--- src/rtl/thresholding_axilite_loader_if.sv ---
// Signal bundle between the threshold loader and its environment: the
// threshold source stream and the AXI4-Lite write channels. The read-back
// channels exist only when THRESHOLDING_LOADER_VERIFY_EN is defined.
interface thresholding_axilite_loader_if #(
  parameter int unsigned K         = 16,
  parameter int unsigned ADDR_BITS = 9
);
  logic                 s_axis_tvalid;
  logic                 s_axis_tready;
  logic [K-1:0]         s_axis_tdata;

  logic                 m_axilite_AWVALID;
  logic                 m_axilite_AWREADY;
  logic [ADDR_BITS-1:0] m_axilite_AWADDR;
  logic                 m_axilite_WVALID;
  logic                 m_axilite_WREADY;
  logic [31:0]          m_axilite_WDATA;
  logic [3:0]           m_axilite_WSTRB;
  logic                 m_axilite_BVALID;
  logic                 m_axilite_BREADY;
  logic [1:0]           m_axilite_BRESP;

`ifdef THRESHOLDING_LOADER_VERIFY_EN
  logic                 m_axilite_ARVALID;
  logic                 m_axilite_ARREADY;
  logic [ADDR_BITS-1:0] m_axilite_ARADDR;
  logic                 m_axilite_RVALID;
  logic                 m_axilite_RREADY;
  logic [31:0]          m_axilite_RDATA;
  logic [1:0]           m_axilite_RRESP;

  modport master (
    input  s_axis_tvalid, s_axis_tdata, output s_axis_tready,
    output m_axilite_AWVALID, m_axilite_AWADDR, input m_axilite_AWREADY,
    output m_axilite_WVALID, m_axilite_WDATA, m_axilite_WSTRB, input m_axilite_WREADY,
    input  m_axilite_BVALID, m_axilite_BRESP, output m_axilite_BREADY,
    output m_axilite_ARVALID, m_axilite_ARADDR, input m_axilite_ARREADY,
    input  m_axilite_RVALID, m_axilite_RDATA, m_axilite_RRESP, output m_axilite_RREADY
  );
  modport slave (
    output s_axis_tvalid, s_axis_tdata, input s_axis_tready,
    input  m_axilite_AWVALID, m_axilite_AWADDR, output m_axilite_AWREADY,
    input  m_axilite_WVALID, m_axilite_WDATA, m_axilite_WSTRB, output m_axilite_WREADY,
    output m_axilite_BVALID, m_axilite_BRESP, input m_axilite_BREADY,
    input  m_axilite_ARVALID, m_axilite_ARADDR, output m_axilite_ARREADY,
    output m_axilite_RVALID, m_axilite_RDATA, m_axilite_RRESP, input m_axilite_RREADY
  );
`else
  modport master (
    input  s_axis_tvalid, s_axis_tdata, output s_axis_tready,
    output m_axilite_AWVALID, m_axilite_AWADDR, input m_axilite_AWREADY,
    output m_axilite_WVALID, m_axilite_WDATA, m_axilite_WSTRB, input m_axilite_WREADY,
    input  m_axilite_BVALID, m_axilite_BRESP, output m_axilite_BREADY
  );
  modport slave (
    output s_axis_tvalid, s_axis_tdata, input s_axis_tready,
    input  m_axilite_AWVALID, m_axilite_AWADDR, output m_axilite_AWREADY,
    input  m_axilite_WVALID, m_axilite_WDATA, m_axilite_WSTRB, output m_axilite_WREADY,
    output m_axilite_BVALID, m_axilite_BRESP, input m_axilite_BREADY
  );
`endif
endinterface

--- src/rtl/thresholding_axilite_loader.sv ---
// AXI4-Lite write initiator that streams thresholds (channel-major,
// index-minor) into the threshold memory of thresholding_axi, one single-beat
// write per threshold. Optional read-back verification of every write is
// enabled with THRESHOLDING_LOADER_VERIFY_EN.
module thresholding_axilite_loader #(
  parameter int unsigned N  = 4,
  parameter int unsigned C  = 6,
  parameter int unsigned PE = 3,
  parameter int unsigned K  = 16
) (
  input  logic ap_clk,
  input  logic ap_rst_n,
  input  logic start,
  output logic busy,
  output logic done,
  output logic err,
  thresholding_axilite_loader_if.master bus
);
  localparam int unsigned CB        = $clog2(C / PE);
  localparam int unsigned PB        = $clog2(PE);
  localparam int unsigned ADDR_BITS = CB + PB + N + 2;
  localparam int unsigned CW        = (C > 1) ? $clog2(C) : 1;
  localparam logic [N-1:0]  I_LAST  = N'(2**N - 2);
  localparam logic [CW-1:0] C_LAST  = CW'(C - 1);

`ifdef THRESHOLDING_LOADER_VERIFY_EN
  typedef enum logic [2:0] {IDLE, FETCH, ISSUE, WAIT_B, READ, WAIT_R, DONE} state_e;
`else
  typedef enum logic [2:0] {IDLE, FETCH, ISSUE, WAIT_B, DONE} state_e;
`endif

  state_e                state_q, state_d;
  logic [CW-1:0]         c_q, c_d;
  logic [N-1:0]          i_q, i_d;
  logic [ADDR_BITS-1:0]  awaddr_q, awaddr_d;
  logic [31:0]           wdata_q, wdata_d;
  logic                  awvalid_q, awvalid_d;
  logic                  wvalid_q, wvalid_d;
  logic                  busy_q, busy_d;
  logic                  done_q, done_d;
  logic                  err_q, err_d;
`ifdef THRESHOLDING_LOADER_VERIFY_EN
  logic                  arvalid_q, arvalid_d;
`endif
  logic [ADDR_BITS-1:0]  addr_calc;
  logic                  advance;

  // Word address of threshold (c, i); the c%PE and c/PE fields collapse to
  // zero width naturally when PE=1 or C=PE.
  always_comb begin
    addr_calc = ADDR_BITS'(((32'(c_q) / PE) << (PB + N + 2))
                         | ((32'(c_q) % PE) << (N + 2))
                         | (32'(i_q) << 2));
  end

  // Next-state, counter advance and registered-output next values.
  always_comb begin
    state_d   = state_q;
    c_d       = c_q;
    i_d       = i_q;
    awaddr_d  = awaddr_q;
    wdata_d   = wdata_q;
    awvalid_d = awvalid_q;
    wvalid_d  = wvalid_q;
    busy_d    = busy_q;
    done_d    = 1'b0;
    err_d     = err_q;
    advance   = 1'b0;
`ifdef THRESHOLDING_LOADER_VERIFY_EN
    arvalid_d = arvalid_q;
`endif
    unique case (state_q)
      IDLE: begin
        // done_q high means DONE was just left; a start in that cycle is dropped
        if (start && !done_q) begin
          c_d     = '0;
          i_d     = '0;
          err_d   = 1'b0;
          busy_d  = 1'b1;
          state_d = FETCH;
        end
      end
      FETCH: begin
        if (bus.s_axis_tvalid) begin
          wdata_d   = 32'(signed'(bus.s_axis_tdata));
          awaddr_d  = addr_calc;
          awvalid_d = 1'b1;
          wvalid_d  = 1'b1;
          state_d   = ISSUE;
        end
      end
      ISSUE: begin
        awvalid_d = awvalid_q & ~bus.m_axilite_AWREADY;
        wvalid_d  = wvalid_q & ~bus.m_axilite_WREADY;
        if (!awvalid_d && !wvalid_d) state_d = WAIT_B;
      end
      WAIT_B: begin
        if (bus.m_axilite_BVALID) begin
          if (bus.m_axilite_BRESP != 2'b00) err_d = 1'b1;
`ifdef THRESHOLDING_LOADER_VERIFY_EN
          arvalid_d = 1'b1;
          state_d   = READ;
`else
          advance   = 1'b1;
`endif
        end
      end
`ifdef THRESHOLDING_LOADER_VERIFY_EN
      READ: begin
        arvalid_d = arvalid_q & ~bus.m_axilite_ARREADY;
        if (!arvalid_d) state_d = WAIT_R;
      end
      WAIT_R: begin
        if (bus.m_axilite_RVALID) begin
          if (bus.m_axilite_RRESP != 2'b00 || bus.m_axilite_RDATA != wdata_q) err_d = 1'b1;
          advance = 1'b1;
        end
      end
`endif
      DONE: begin
        done_d  = 1'b1;
        busy_d  = 1'b0;
        state_d = IDLE;
      end
      default: state_d = IDLE;
    endcase

    if (advance) begin
      if (c_q == C_LAST && i_q == I_LAST) begin
        state_d = DONE;
      end else begin
        state_d = FETCH;
        if (i_q == I_LAST) begin
          i_d = '0;
          c_d = c_q + 1'b1;
        end else begin
          i_d = i_q + 1'b1;
        end
      end
    end
  end

  // State and output registers; reset aborts any load in progress.
  always_ff @(posedge ap_clk or negedge ap_rst_n) begin
    if (!ap_rst_n) begin
      state_q   <= IDLE;
      c_q       <= '0;
      i_q       <= '0;
      awaddr_q  <= '0;
      wdata_q   <= '0;
      awvalid_q <= 1'b0;
      wvalid_q  <= 1'b0;
      busy_q    <= 1'b0;
      done_q    <= 1'b0;
      err_q     <= 1'b0;
`ifdef THRESHOLDING_LOADER_VERIFY_EN
      arvalid_q <= 1'b0;
`endif
    end else begin
      state_q   <= state_d;
      c_q       <= c_d;
      i_q       <= i_d;
      awaddr_q  <= awaddr_d;
      wdata_q   <= wdata_d;
      awvalid_q <= awvalid_d;
      wvalid_q  <= wvalid_d;
      busy_q    <= busy_d;
      done_q    <= done_d;
      err_q     <= err_d;
`ifdef THRESHOLDING_LOADER_VERIFY_EN
      arvalid_q <= arvalid_d;
`endif
    end
  end

  assign busy                  = busy_q;
  assign done                  = done_q;
  assign err                   = err_q;
  assign bus.s_axis_tready     = (state_q == FETCH);
  assign bus.m_axilite_AWVALID = awvalid_q;
  assign bus.m_axilite_AWADDR  = awaddr_q;
  assign bus.m_axilite_WVALID  = wvalid_q;
  assign bus.m_axilite_WDATA   = wdata_q;
  assign bus.m_axilite_WSTRB   = 4'hF;
  assign bus.m_axilite_BREADY  = (state_q == WAIT_B);
`ifdef THRESHOLDING_LOADER_VERIFY_EN
  assign bus.m_axilite_ARVALID = arvalid_q;
  assign bus.m_axilite_ARADDR  = awaddr_q;
  assign bus.m_axilite_RREADY  = (state_q == WAIT_R);
`endif
endmodule
--- src/flat_wrapper.sv ---
// flat-port wrapper written by rule: the top's interface ports become plain ports
module thresholding_axilite_loader_flat 
#(
  parameter int unsigned N  = 4,
  parameter int unsigned C  = 6,
  parameter int unsigned PE = 3,
  parameter int unsigned K  = 16
)
  (ap_clk, ap_rst_n, start, busy, done, err, bus_s_axis_tvalid, bus_s_axis_tdata, bus_s_axis_tready, bus_m_axilite_AWVALID, bus_m_axilite_AWADDR, bus_m_axilite_AWREADY, bus_m_axilite_WVALID, bus_m_axilite_WDATA, bus_m_axilite_WSTRB, bus_m_axilite_WREADY, bus_m_axilite_BVALID, bus_m_axilite_BRESP, bus_m_axilite_BREADY);
  thresholding_axilite_loader_if #(.K(K)) bus_i ();
  input  logic ap_clk;
  input  logic ap_rst_n;
  input  logic start;
  output logic busy;
  output logic done;
  output logic err;
  input wire logic [$bits(bus_i.s_axis_tvalid)-1:0] bus_s_axis_tvalid;
  input wire logic [$bits(bus_i.s_axis_tdata)-1:0] bus_s_axis_tdata;
  output wire logic [$bits(bus_i.s_axis_tready)-1:0] bus_s_axis_tready;
  output wire logic [$bits(bus_i.m_axilite_AWVALID)-1:0] bus_m_axilite_AWVALID;
  output wire logic [$bits(bus_i.m_axilite_AWADDR)-1:0] bus_m_axilite_AWADDR;
  input wire logic [$bits(bus_i.m_axilite_AWREADY)-1:0] bus_m_axilite_AWREADY;
  output wire logic [$bits(bus_i.m_axilite_WVALID)-1:0] bus_m_axilite_WVALID;
  output wire logic [$bits(bus_i.m_axilite_WDATA)-1:0] bus_m_axilite_WDATA;
  output wire logic [$bits(bus_i.m_axilite_WSTRB)-1:0] bus_m_axilite_WSTRB;
  input wire logic [$bits(bus_i.m_axilite_WREADY)-1:0] bus_m_axilite_WREADY;
  input wire logic [$bits(bus_i.m_axilite_BVALID)-1:0] bus_m_axilite_BVALID;
  input wire logic [$bits(bus_i.m_axilite_BRESP)-1:0] bus_m_axilite_BRESP;
  output wire logic [$bits(bus_i.m_axilite_BREADY)-1:0] bus_m_axilite_BREADY;
  assign bus_i.s_axis_tvalid = bus_s_axis_tvalid;
  assign bus_i.s_axis_tdata = bus_s_axis_tdata;
  assign bus_s_axis_tready = bus_i.s_axis_tready;
  assign bus_m_axilite_AWVALID = bus_i.m_axilite_AWVALID;
  assign bus_m_axilite_AWADDR = bus_i.m_axilite_AWADDR;
  assign bus_i.m_axilite_AWREADY = bus_m_axilite_AWREADY;
  assign bus_m_axilite_WVALID = bus_i.m_axilite_WVALID;
  assign bus_m_axilite_WDATA = bus_i.m_axilite_WDATA;
  assign bus_m_axilite_WSTRB = bus_i.m_axilite_WSTRB;
  assign bus_i.m_axilite_WREADY = bus_m_axilite_WREADY;
  assign bus_i.m_axilite_BVALID = bus_m_axilite_BVALID;
  assign bus_i.m_axilite_BRESP = bus_m_axilite_BRESP;
  assign bus_m_axilite_BREADY = bus_i.m_axilite_BREADY;
  thresholding_axilite_loader #(.N(N), .C(C), .PE(PE), .K(K)) u_core (.ap_clk(ap_clk), .ap_rst_n(ap_rst_n), .start(start), .busy(busy), .done(done), .err(err), .bus(bus_i));
endmodule
--- config.mk ---
export PLATFORM = asap7
export DESIGN_NAME = thresholding_axilite_loader_flat
export DESIGN_NICKNAME = d
export VERILOG_FILES = /design/src/rtl/thresholding_axilite_loader_if.sv /design/src/rtl/thresholding_axilite_loader.sv /design/src/flat_wrapper.sv
export SDC_FILE = /design/constraint.sdc
export NUM_CORES = 1
export LEC_CHECK = 0
export ABC_AREA = 1
export BUFFER_PORTS_ARGS = -buffer_cell BUFx4_ASAP7_75t_R
export CORE_MARGIN = 1
export CORE_UTILIZATION = 50
export CORNER = TC
export DETAILED_ROUTE_END_ITERATION = 10
export PLACE_DENSITY_LB_ADDON = 0.08
export SKIP_CTS_REPAIR_TIMING = 1
export SLEW_MARGIN = 20
export SYNTH_ARGS = -nofsm -noshare
export SYNTH_HDL_FRONTEND = slang
export SYNTH_SLANG_ARGS = --single-unit
--- constraint.sdc ---
# times in ps, capacitances in fF
create_clock -name ap_clk -period 420 [get_ports ap_clk]
set_input_delay 42 -clock ap_clk [delete_from_list [all_inputs] [get_ports ap_clk]]
set_output_delay 42 -clock ap_clk [all_outputs]
set_load 2 [all_outputs]
==> results of run 1 <==
[cells in the mapped netlist]
| cell | n |
|---|---|
| AO21x1 | 30 |
| INVx1 | 44 |
| NAND3x1 | 9 |
| OAI21x1 | 9 |
| NOR3x2 | 1 |
| TIEHIx1 | 1 |
| XOR2x2 | 2 |
| BUFx6f | 3 |
| OA211x2 | 1 |
| INVx4 | 1 |
| OR3x1 | 2 |
| NOR3x1 | 1 |
| NAND2x2 | 3 |
| OAI22x1 | 1 |
| AOI21x1 | 8 |
| DFFASRHQNx1 | 38 |
| NAND2x1 | 19 |
| AOI22x1 | 1 |
| NAND3x2 | 1 |
| TIELOx1 | 1 |
| INVx2 | 4 |
| AND3x2 | 1 |
| BUFx3 | 2 |
| AND3x1 | 1 |
| OA21x2 | 2 |
| NOR2x2 | 2 |
| AND2x2 | 3 |
| BUFx2 | 24 |
| NOR2x1 | 43 |
[metrics by stage]
| stage | hold slack (ps) | total power (W) |
|---|---|---|
| 6_report | 9.64 | 0.000560 |
| 5_1_grt | 5.68 | 0.000584 |
| 4_1_cts | -0.326 | 0.000564 |
| 3_5_place_dp | 58.6 | 0.000500 |
| 3_3_place_gp | 59.0 | 0.000497 |
| 2_1_floorplan | 20.8 | 0.000407 |
[how the worst max path moves through the flow]
| stage | start | endpoint | slack [ps] | cells after the start |
|---|---|---|---|---|
| after floorplan | u_core.state_q[0] | u_core.i_q[0] | 181 | 7 |
| after global placement | u_core.state_q[1] | u_core.bus.m_axilite_WDATA[5] | 128 | 5 |
| after detailed placement | u_core.state_q[1] | u_core.bus.m_axilite_WDATA[3] | 123 | 5 |
| after CTS | u_core.state_q[1] | u_core.bus.m_axilite_WDATA[0] | 118 | 5 |
| after global routing | u_core.state_q[1] | u_core.bus.m_axilite_AWADDR[5] | 106 | 5 |
| final | u_core.state_q[1] | u_core.bus.m_axilite_WDATA[4] | 116 | 5 |
[final cells by class]
cell class / instances / area [µm²] / area share, %
tie cells: 44 / 1.92 / 4.48
multi-input cells: 140 / 14.5 / 33.8
flip-flops and latches: 38 / 14.4 / 33.5
repair buffers: 72 / 7.36 / 17.1
inverters: 49 / 2.25 / 5.23
well taps: 60 / 1.75 / 4.07
clock buffers: 7 / 0.773 / 1.80
[flip-flops by register name, indices dropped and copies added, names as in the netlist]
signal / count
u_core.bus.m_axilite_AWADDR: 7
u_core.bus.m_axilite_AWVALID: 1
u_core.bus.m_axilite_WDATA: 16
u_core.bus.m_axilite_WVALID: 1
u_core.busy: 1
u_core.c_q: 3
u_core.done: 1
u_core.err: 1
u_core.i_q: 4
u_core.state_q: 3
[routing by layer]
metal / vias up / part of all wire [%] / global-route usage [%]
M3: 154 / 44 / 13.6
M2: 1192 / 39 / 17.2
M5: 0 / 4.7 / 2.64
M6: 0 / 0 / 0
M4: 34 / 12 / 3.10
M7: - / 0 / 0
M1: 901 / - / -
[power by group]
part	internal, W	switching [W]	total, W
combinational	0.000155	0.000161	0.000316
clock	0.0000320	0.0000338	0.0000658
sequential	0.000141	0.0000367	0.000178
total	0.000328	0.000232	0.000560
[worst max-delay path, stage by stage (launching register included)]
cell	delay [ps]
DFFASRHQNx1	110
NAND3x2	52
NOR2x2	39
BUFx6f	43
NOR2x1	17
AO21x1	18
[cell families after synthesis]
group	synth area share (%)
AOI/OAI and AO/OA	15.5
and+or+nand+nor	26.7
DFF	42.9
other	0.260
xor gates and xnor gates	0.954
buffers and inverters	13.7
[cell usage in the layout (no fill, tap or decap), drive strengths merged]
cell type  synthesis  final
AND2               3      3
NAND2             22     22
AOI21              8      8
XOR2               2      2
BUF               29     79
DFFASRHQN         38     38
OA211              1      1
NOR2              45     45
INV               49     49
NAND3             10     10
OA21               2      2
OAI22              1      1
AOI22              1      1
TIEHI              1     42
OAI21              9      9
AND3               2      2
OR3                2      2
AO21              30     30
NOR3               2      2
TIELO              1      2
==> impl_metrics.yaml, run 1 <==
status:
  status: "complete, no violations"
clock_network:
  htreeDepth: 2
  clk_latency_ps: 52
  cts.path.max_buffers: 2
  numCtsBuffers: 5
  root_buffer: "BUFx2"
  clkSlewWorstSetupHoldPaths_ps: 33
  cts.sinks: 38
  cts_tree: "done"
power:
  p_leak_nw: 31.1
  p_per_area_mw_per_mm2: 13000
  worst_ir_drop_vdd_v: 0.00243
routing:
  final_antenna_net_count: 0
  wirelength_um: 594
  via_per_inst: 5.56
  m2Wirelength_um: 230
  vias: 2281
  m3_length_um: 263
  avgRoutedWirePerCell_um: 1.45
  drc: 0
  wl_m4_um: 72
  drtIter0Drc: 33
  dr.pass1.iters: 3
timing:
  fin_crit_sh_pct: 72.4
  fmax_mhz: 3290
  worst_slack_ps: 116
  worstMarginPinSlew_ps: 116
  hold_viol: 0
  maxSlewHeadroom_pct: 63.7
  finalSetupViolCount: 0
  grt_setup_unrepaired: "no"
  slew_violations: 0
  finalSetupTns_ps: 0
  min_period_ps: 304
  final.setup_skew_ps: 4.12
floorplan:
  die-height_um: 10.2
  chipWidth_um: 10.2
  row_count: 30
  core_area_um2: 66.0
  initial_utilization_pct: 50.9
  die-area_um2: 104
  ios: 77
placed_design:
  gp_congestion: 0.527
  dp_cells: 402
  pre_cts_ws_ps: 123
  place.detailed.hpwl_um: 471
  port_buffers: 70
  postPlaceCellArea_um2: 42.1
global_route:
  grt_overflow_total: 0
  track_usage_pct: 7.41
  grt_pass1_wl_um: 973
  grt_start_max_net_pins: 39
  first_global_vias: 2117
synthesis:
  syn_avg_cell_area_um2: 0.130
  synthesis.area_um2: 33.6
  synth_area_leaders: "DFFASRHQNx1 (43%), NOR2x1 (11%), AO21x1 (7.8%)"
  synth_seq_cells: 38
  synth_top_area_cell: "DFFASRHQNx1"
  yosysWarningCount: 1
  synth_cell_types: 29
  synth.top_cell.area_share_pct: 42.9
  synth_cells: 258
  ys_seq_area_share_pct: 42.9
setup_path:
  rr_worst_depth: 5
  cp_data_required_time_ps: 457
  r2r_start: "u_core.state_q[1]"
  cp-end-kind: "register"
  startpoint_type: "register"
  crit_arrival_ps: 341
  path_class: "register to register"
  crit-reg2reg-capture: "u_core.bus.m_axilite_WDATA[4]"
  r2r_slack_ps: 116
  path_max_fanout: 33
cells_and_area:
  drive_gt1_share_pct: 28.6
  design_area_um2: 43.0
  antenna_cells: 0
  fillers: 373
  areaGrowthSynthToFinish_pct: 27.9
  final_core_util_pct: 65.1
  final_cells: 410
  nNetsFinal: 375
job:
  max_cap_viol_count: 0
min_path:
  hold_path_class: "primary input to async pin"
No activity file was read; power rests on OpenSTA's default activity.
==> inputs of run 2 (changes only) <==
- ABC_AREA: 1 -> 0
- clock period: 420 -> 290 ps (I/O delays scaled with it)
==> impl_metrics.yaml, run 2 <==
status:
  status: "complete, no violations"
synthesis:
  async_flop_share_pct: 100
  syn_avg_cell_area_um2: 0.134
  synth-main-ff-cell: "DFFASRHQNx1"
  yosysWarningCount: 1
  synth.top_cell.area_share_pct: 47.6
  synthesis.area_um2: 30.2
  ys_seq_area_share_pct: 47.6
  synth_area_leaders: "DFFASRHQNx1 (48%), AO21x1 (8.7%), AND2x2 (6.7%)"
  synth_cell_types: 32
  synth_cells: 226
  synth_top_area_cell: "DFFASRHQNx1"
  synthTopCellsByCount: "DFFASRHQNx1 (38), INVx1 (38), AO21x1 (30)"
  synth_seq_cells: 38
cells_and_area:
  drive_gt1_share_pct: 40.0
  antenna_cells: 0
  final_cell_mix: "BUFx4 (70), TIEHIx1 (42), INVx1 (38), DFFASRHQNx1 (38), AO21x1 (30)"
  largest_register_ffs: 16
  design_area_um2: 40.2
  areaGrowthSynthToFinish_pct: 33.0
  nNetsFinal: 349
  final_common_cell: "BUFx4"
routing:
  wirelength_um: 555
  vias: 2241
  drtIter0Drc: 43
  drc: 0
  avgRoutedWirePerCell_um: 1.46
  dr.pass1.iters: 3
  final_antenna_net_count: 0
  via_per_inst: 5.88
placed_design:
  postPlaceCellArea_um2: 39.2
  gp_congestion: 0.504
  place.detailed.hpwl_um: 431
  port_buffers: 70
  pre_cts_ws_ps: 33.1
setup_path:
  startpoint_type: "register"
  worstSetupPathDepth: 5
  worst-path-buf-inv: 1
  cp-end-kind: "register"
  path_max_fanout: 7
  path_class: "register to register"
  cpLargestDelayFamily: "simple AND/OR/NAND/NOR gates"
  slowest_delay_ps: 82
  rr_worst_depth: 5
  cp_data_required_time_ps: 327
  crit_slowest_cell: "DFFASRHQNx1"
  path_cells: "INVx5 -> AND4x2 -> AND3x4 -> AND4x1 -> AO31x2"
  crit_arrival_ps: 302
min_path:
  holdPathStages: 3
  hold_path_class: "primary input to register"
clock_network:
  numCtsBuffers: 5
  cts_tree: "done"
  cts.path.max_buffers: 2
  root_buffer: "BUFx2"
  clkSlewWorstSetupHoldPaths_ps: 35
  cts.sinks: 38
  htreeDepth: 2
  clk_latency_ps: 53
timing:
  hold_viol: 0
  fin_crit_sh_pct: 91.1
  worst_slack_ps: 25.7
  min_period_ps: 264
  finalSetupViolCount: 0
  finalSetupTns_ps: 0
  grt_setup_unrepaired: "no"
  final.setup_skew_ps: 4.72
  worstMarginPinSlew_ps: 98.9
  slew_violations: 0
  maxSlewHeadroom_pct: 69.1
  fmax_mhz: 3780
power:
  p_seq_share_pct: 31.9
  p_switching_w: 0.000300
  p_int_w: 0.000516
  clockPowerShare_pct: 11.9
  worst_ir_drop_vdd_v: 0.00480
  sw_frac_of_total_pct: 36.8
  p_leak_nw: 30.8
  p_comb_share_pct: 56.3
  p_per_area_mw_per_mm2: 20300
global_route:
  grt_overflow_total: 0
  track_usage_pct: 7.37
  grt_start_max_net_pins: 39
  grt_pass1_wl_um: 914
  first_global_vias: 2031
floorplan:
  ios: 77
  initial_utilization_pct: 51.8
  chipWidth_um: 9.78
  core_area_um2: 58.4
  row_count: 28
  die-height_um: 9.78
  die-area_um2: 95.6
job:
  max_cap_viol_count: 0
run 2: kinds of logic after synthesis:
family | count (synthesis) | synth area share, %
compound gates | 57 | 20.2
other cells | 2 | 0.289
simple gates | 58 | 17.6
buf+inv | 70 | 13.8
flops | 38 | 47.6
xor+xnor | 1 | 0.530
run 2: metrics by stage:
step	utilization (%)	instances	hold WS (ps)	power, W
2_1_floorplan	-	268	7.84	0.000576
3_3_place_gp	67.1	370	50.4	0.000722
3_5_place_dp	67.1	370	50.5	0.000726
4_1_cts	68.5	378	-15.4	0.000820
5_1_grt	68.9	381	1.69	0.000846
6_report	68.9	381	4.78	0.000817
run 2: power by group through the flow:
| stage | registers, W | logic (W) | clock network, W |
|---|---|---|---|
| after global placement | 0.000264 | 0.000458 | 0 |
| after global routing | 0.000263 | 0.000480 | 0.000103 |
| after CTS | 0.000260 | 0.000462 | 0.0000984 |
| after detailed placement | 0.000266 | 0.000460 | 0 |
| after floorplan | 0.000253 | 0.000322 | 0 |
| final | 0.000260 | 0.000460 | 0.0000968 |
run 2: layout make-up:
cell class | count | area [µm²]
clock buffer | 7 | 0.744
clock inverter | 1 | 0.0875
fill | 326 | 18.2
inverter | 39 | 1.76
multi-input combinational | 116 | 11.6
sequential | 38 | 14.4
tap | 56 | 1.63
tie | 44 | 1.92
timing repair buffer | 80 | 8.09
run 2: worst paths after layout:
path	start	end	slack (ps)
max in group asynchronous	ap_rst_n	u_core.bus.m_axilite_AWADDR[4]	214
worst min-delay path	bus_m_axilite_AWREADY	u_core.bus.m_axilite_AWVALID	5
min in group asynchronous	ap_rst_n	u_core.bus.m_axilite_WVALID	11
worst max-delay path	u_core.state_q[1]	u_core.c_q[1]	26
worst min register to register	u_core.bus.m_axilite_AWADDR[8]	u_core.bus.m_axilite_AWADDR[8]	55
worst max register to register	u_core.state_q[1]	u_core.c_q[1]	26
run 2: worst register-to-register path, stage delays in order, from the launching register on:
cell and delay (ps):
DFFASRHQNx1 82, INVx5 17, AND4x2 49, AND3x4 38
AND4x1 36, AO31x2 26
run 2: per-layer routing:
layer  global-route usage [%]  vias to the layer above  routed length, µm
M6                          0                        0                  0
M5                       3.23                        0                 31
M3                       13.8                      146                265
M2                       16.6                     1194                204
M1                          -                      858                  -
M7                          0                        -                  0
M4                       2.68                       43                 53
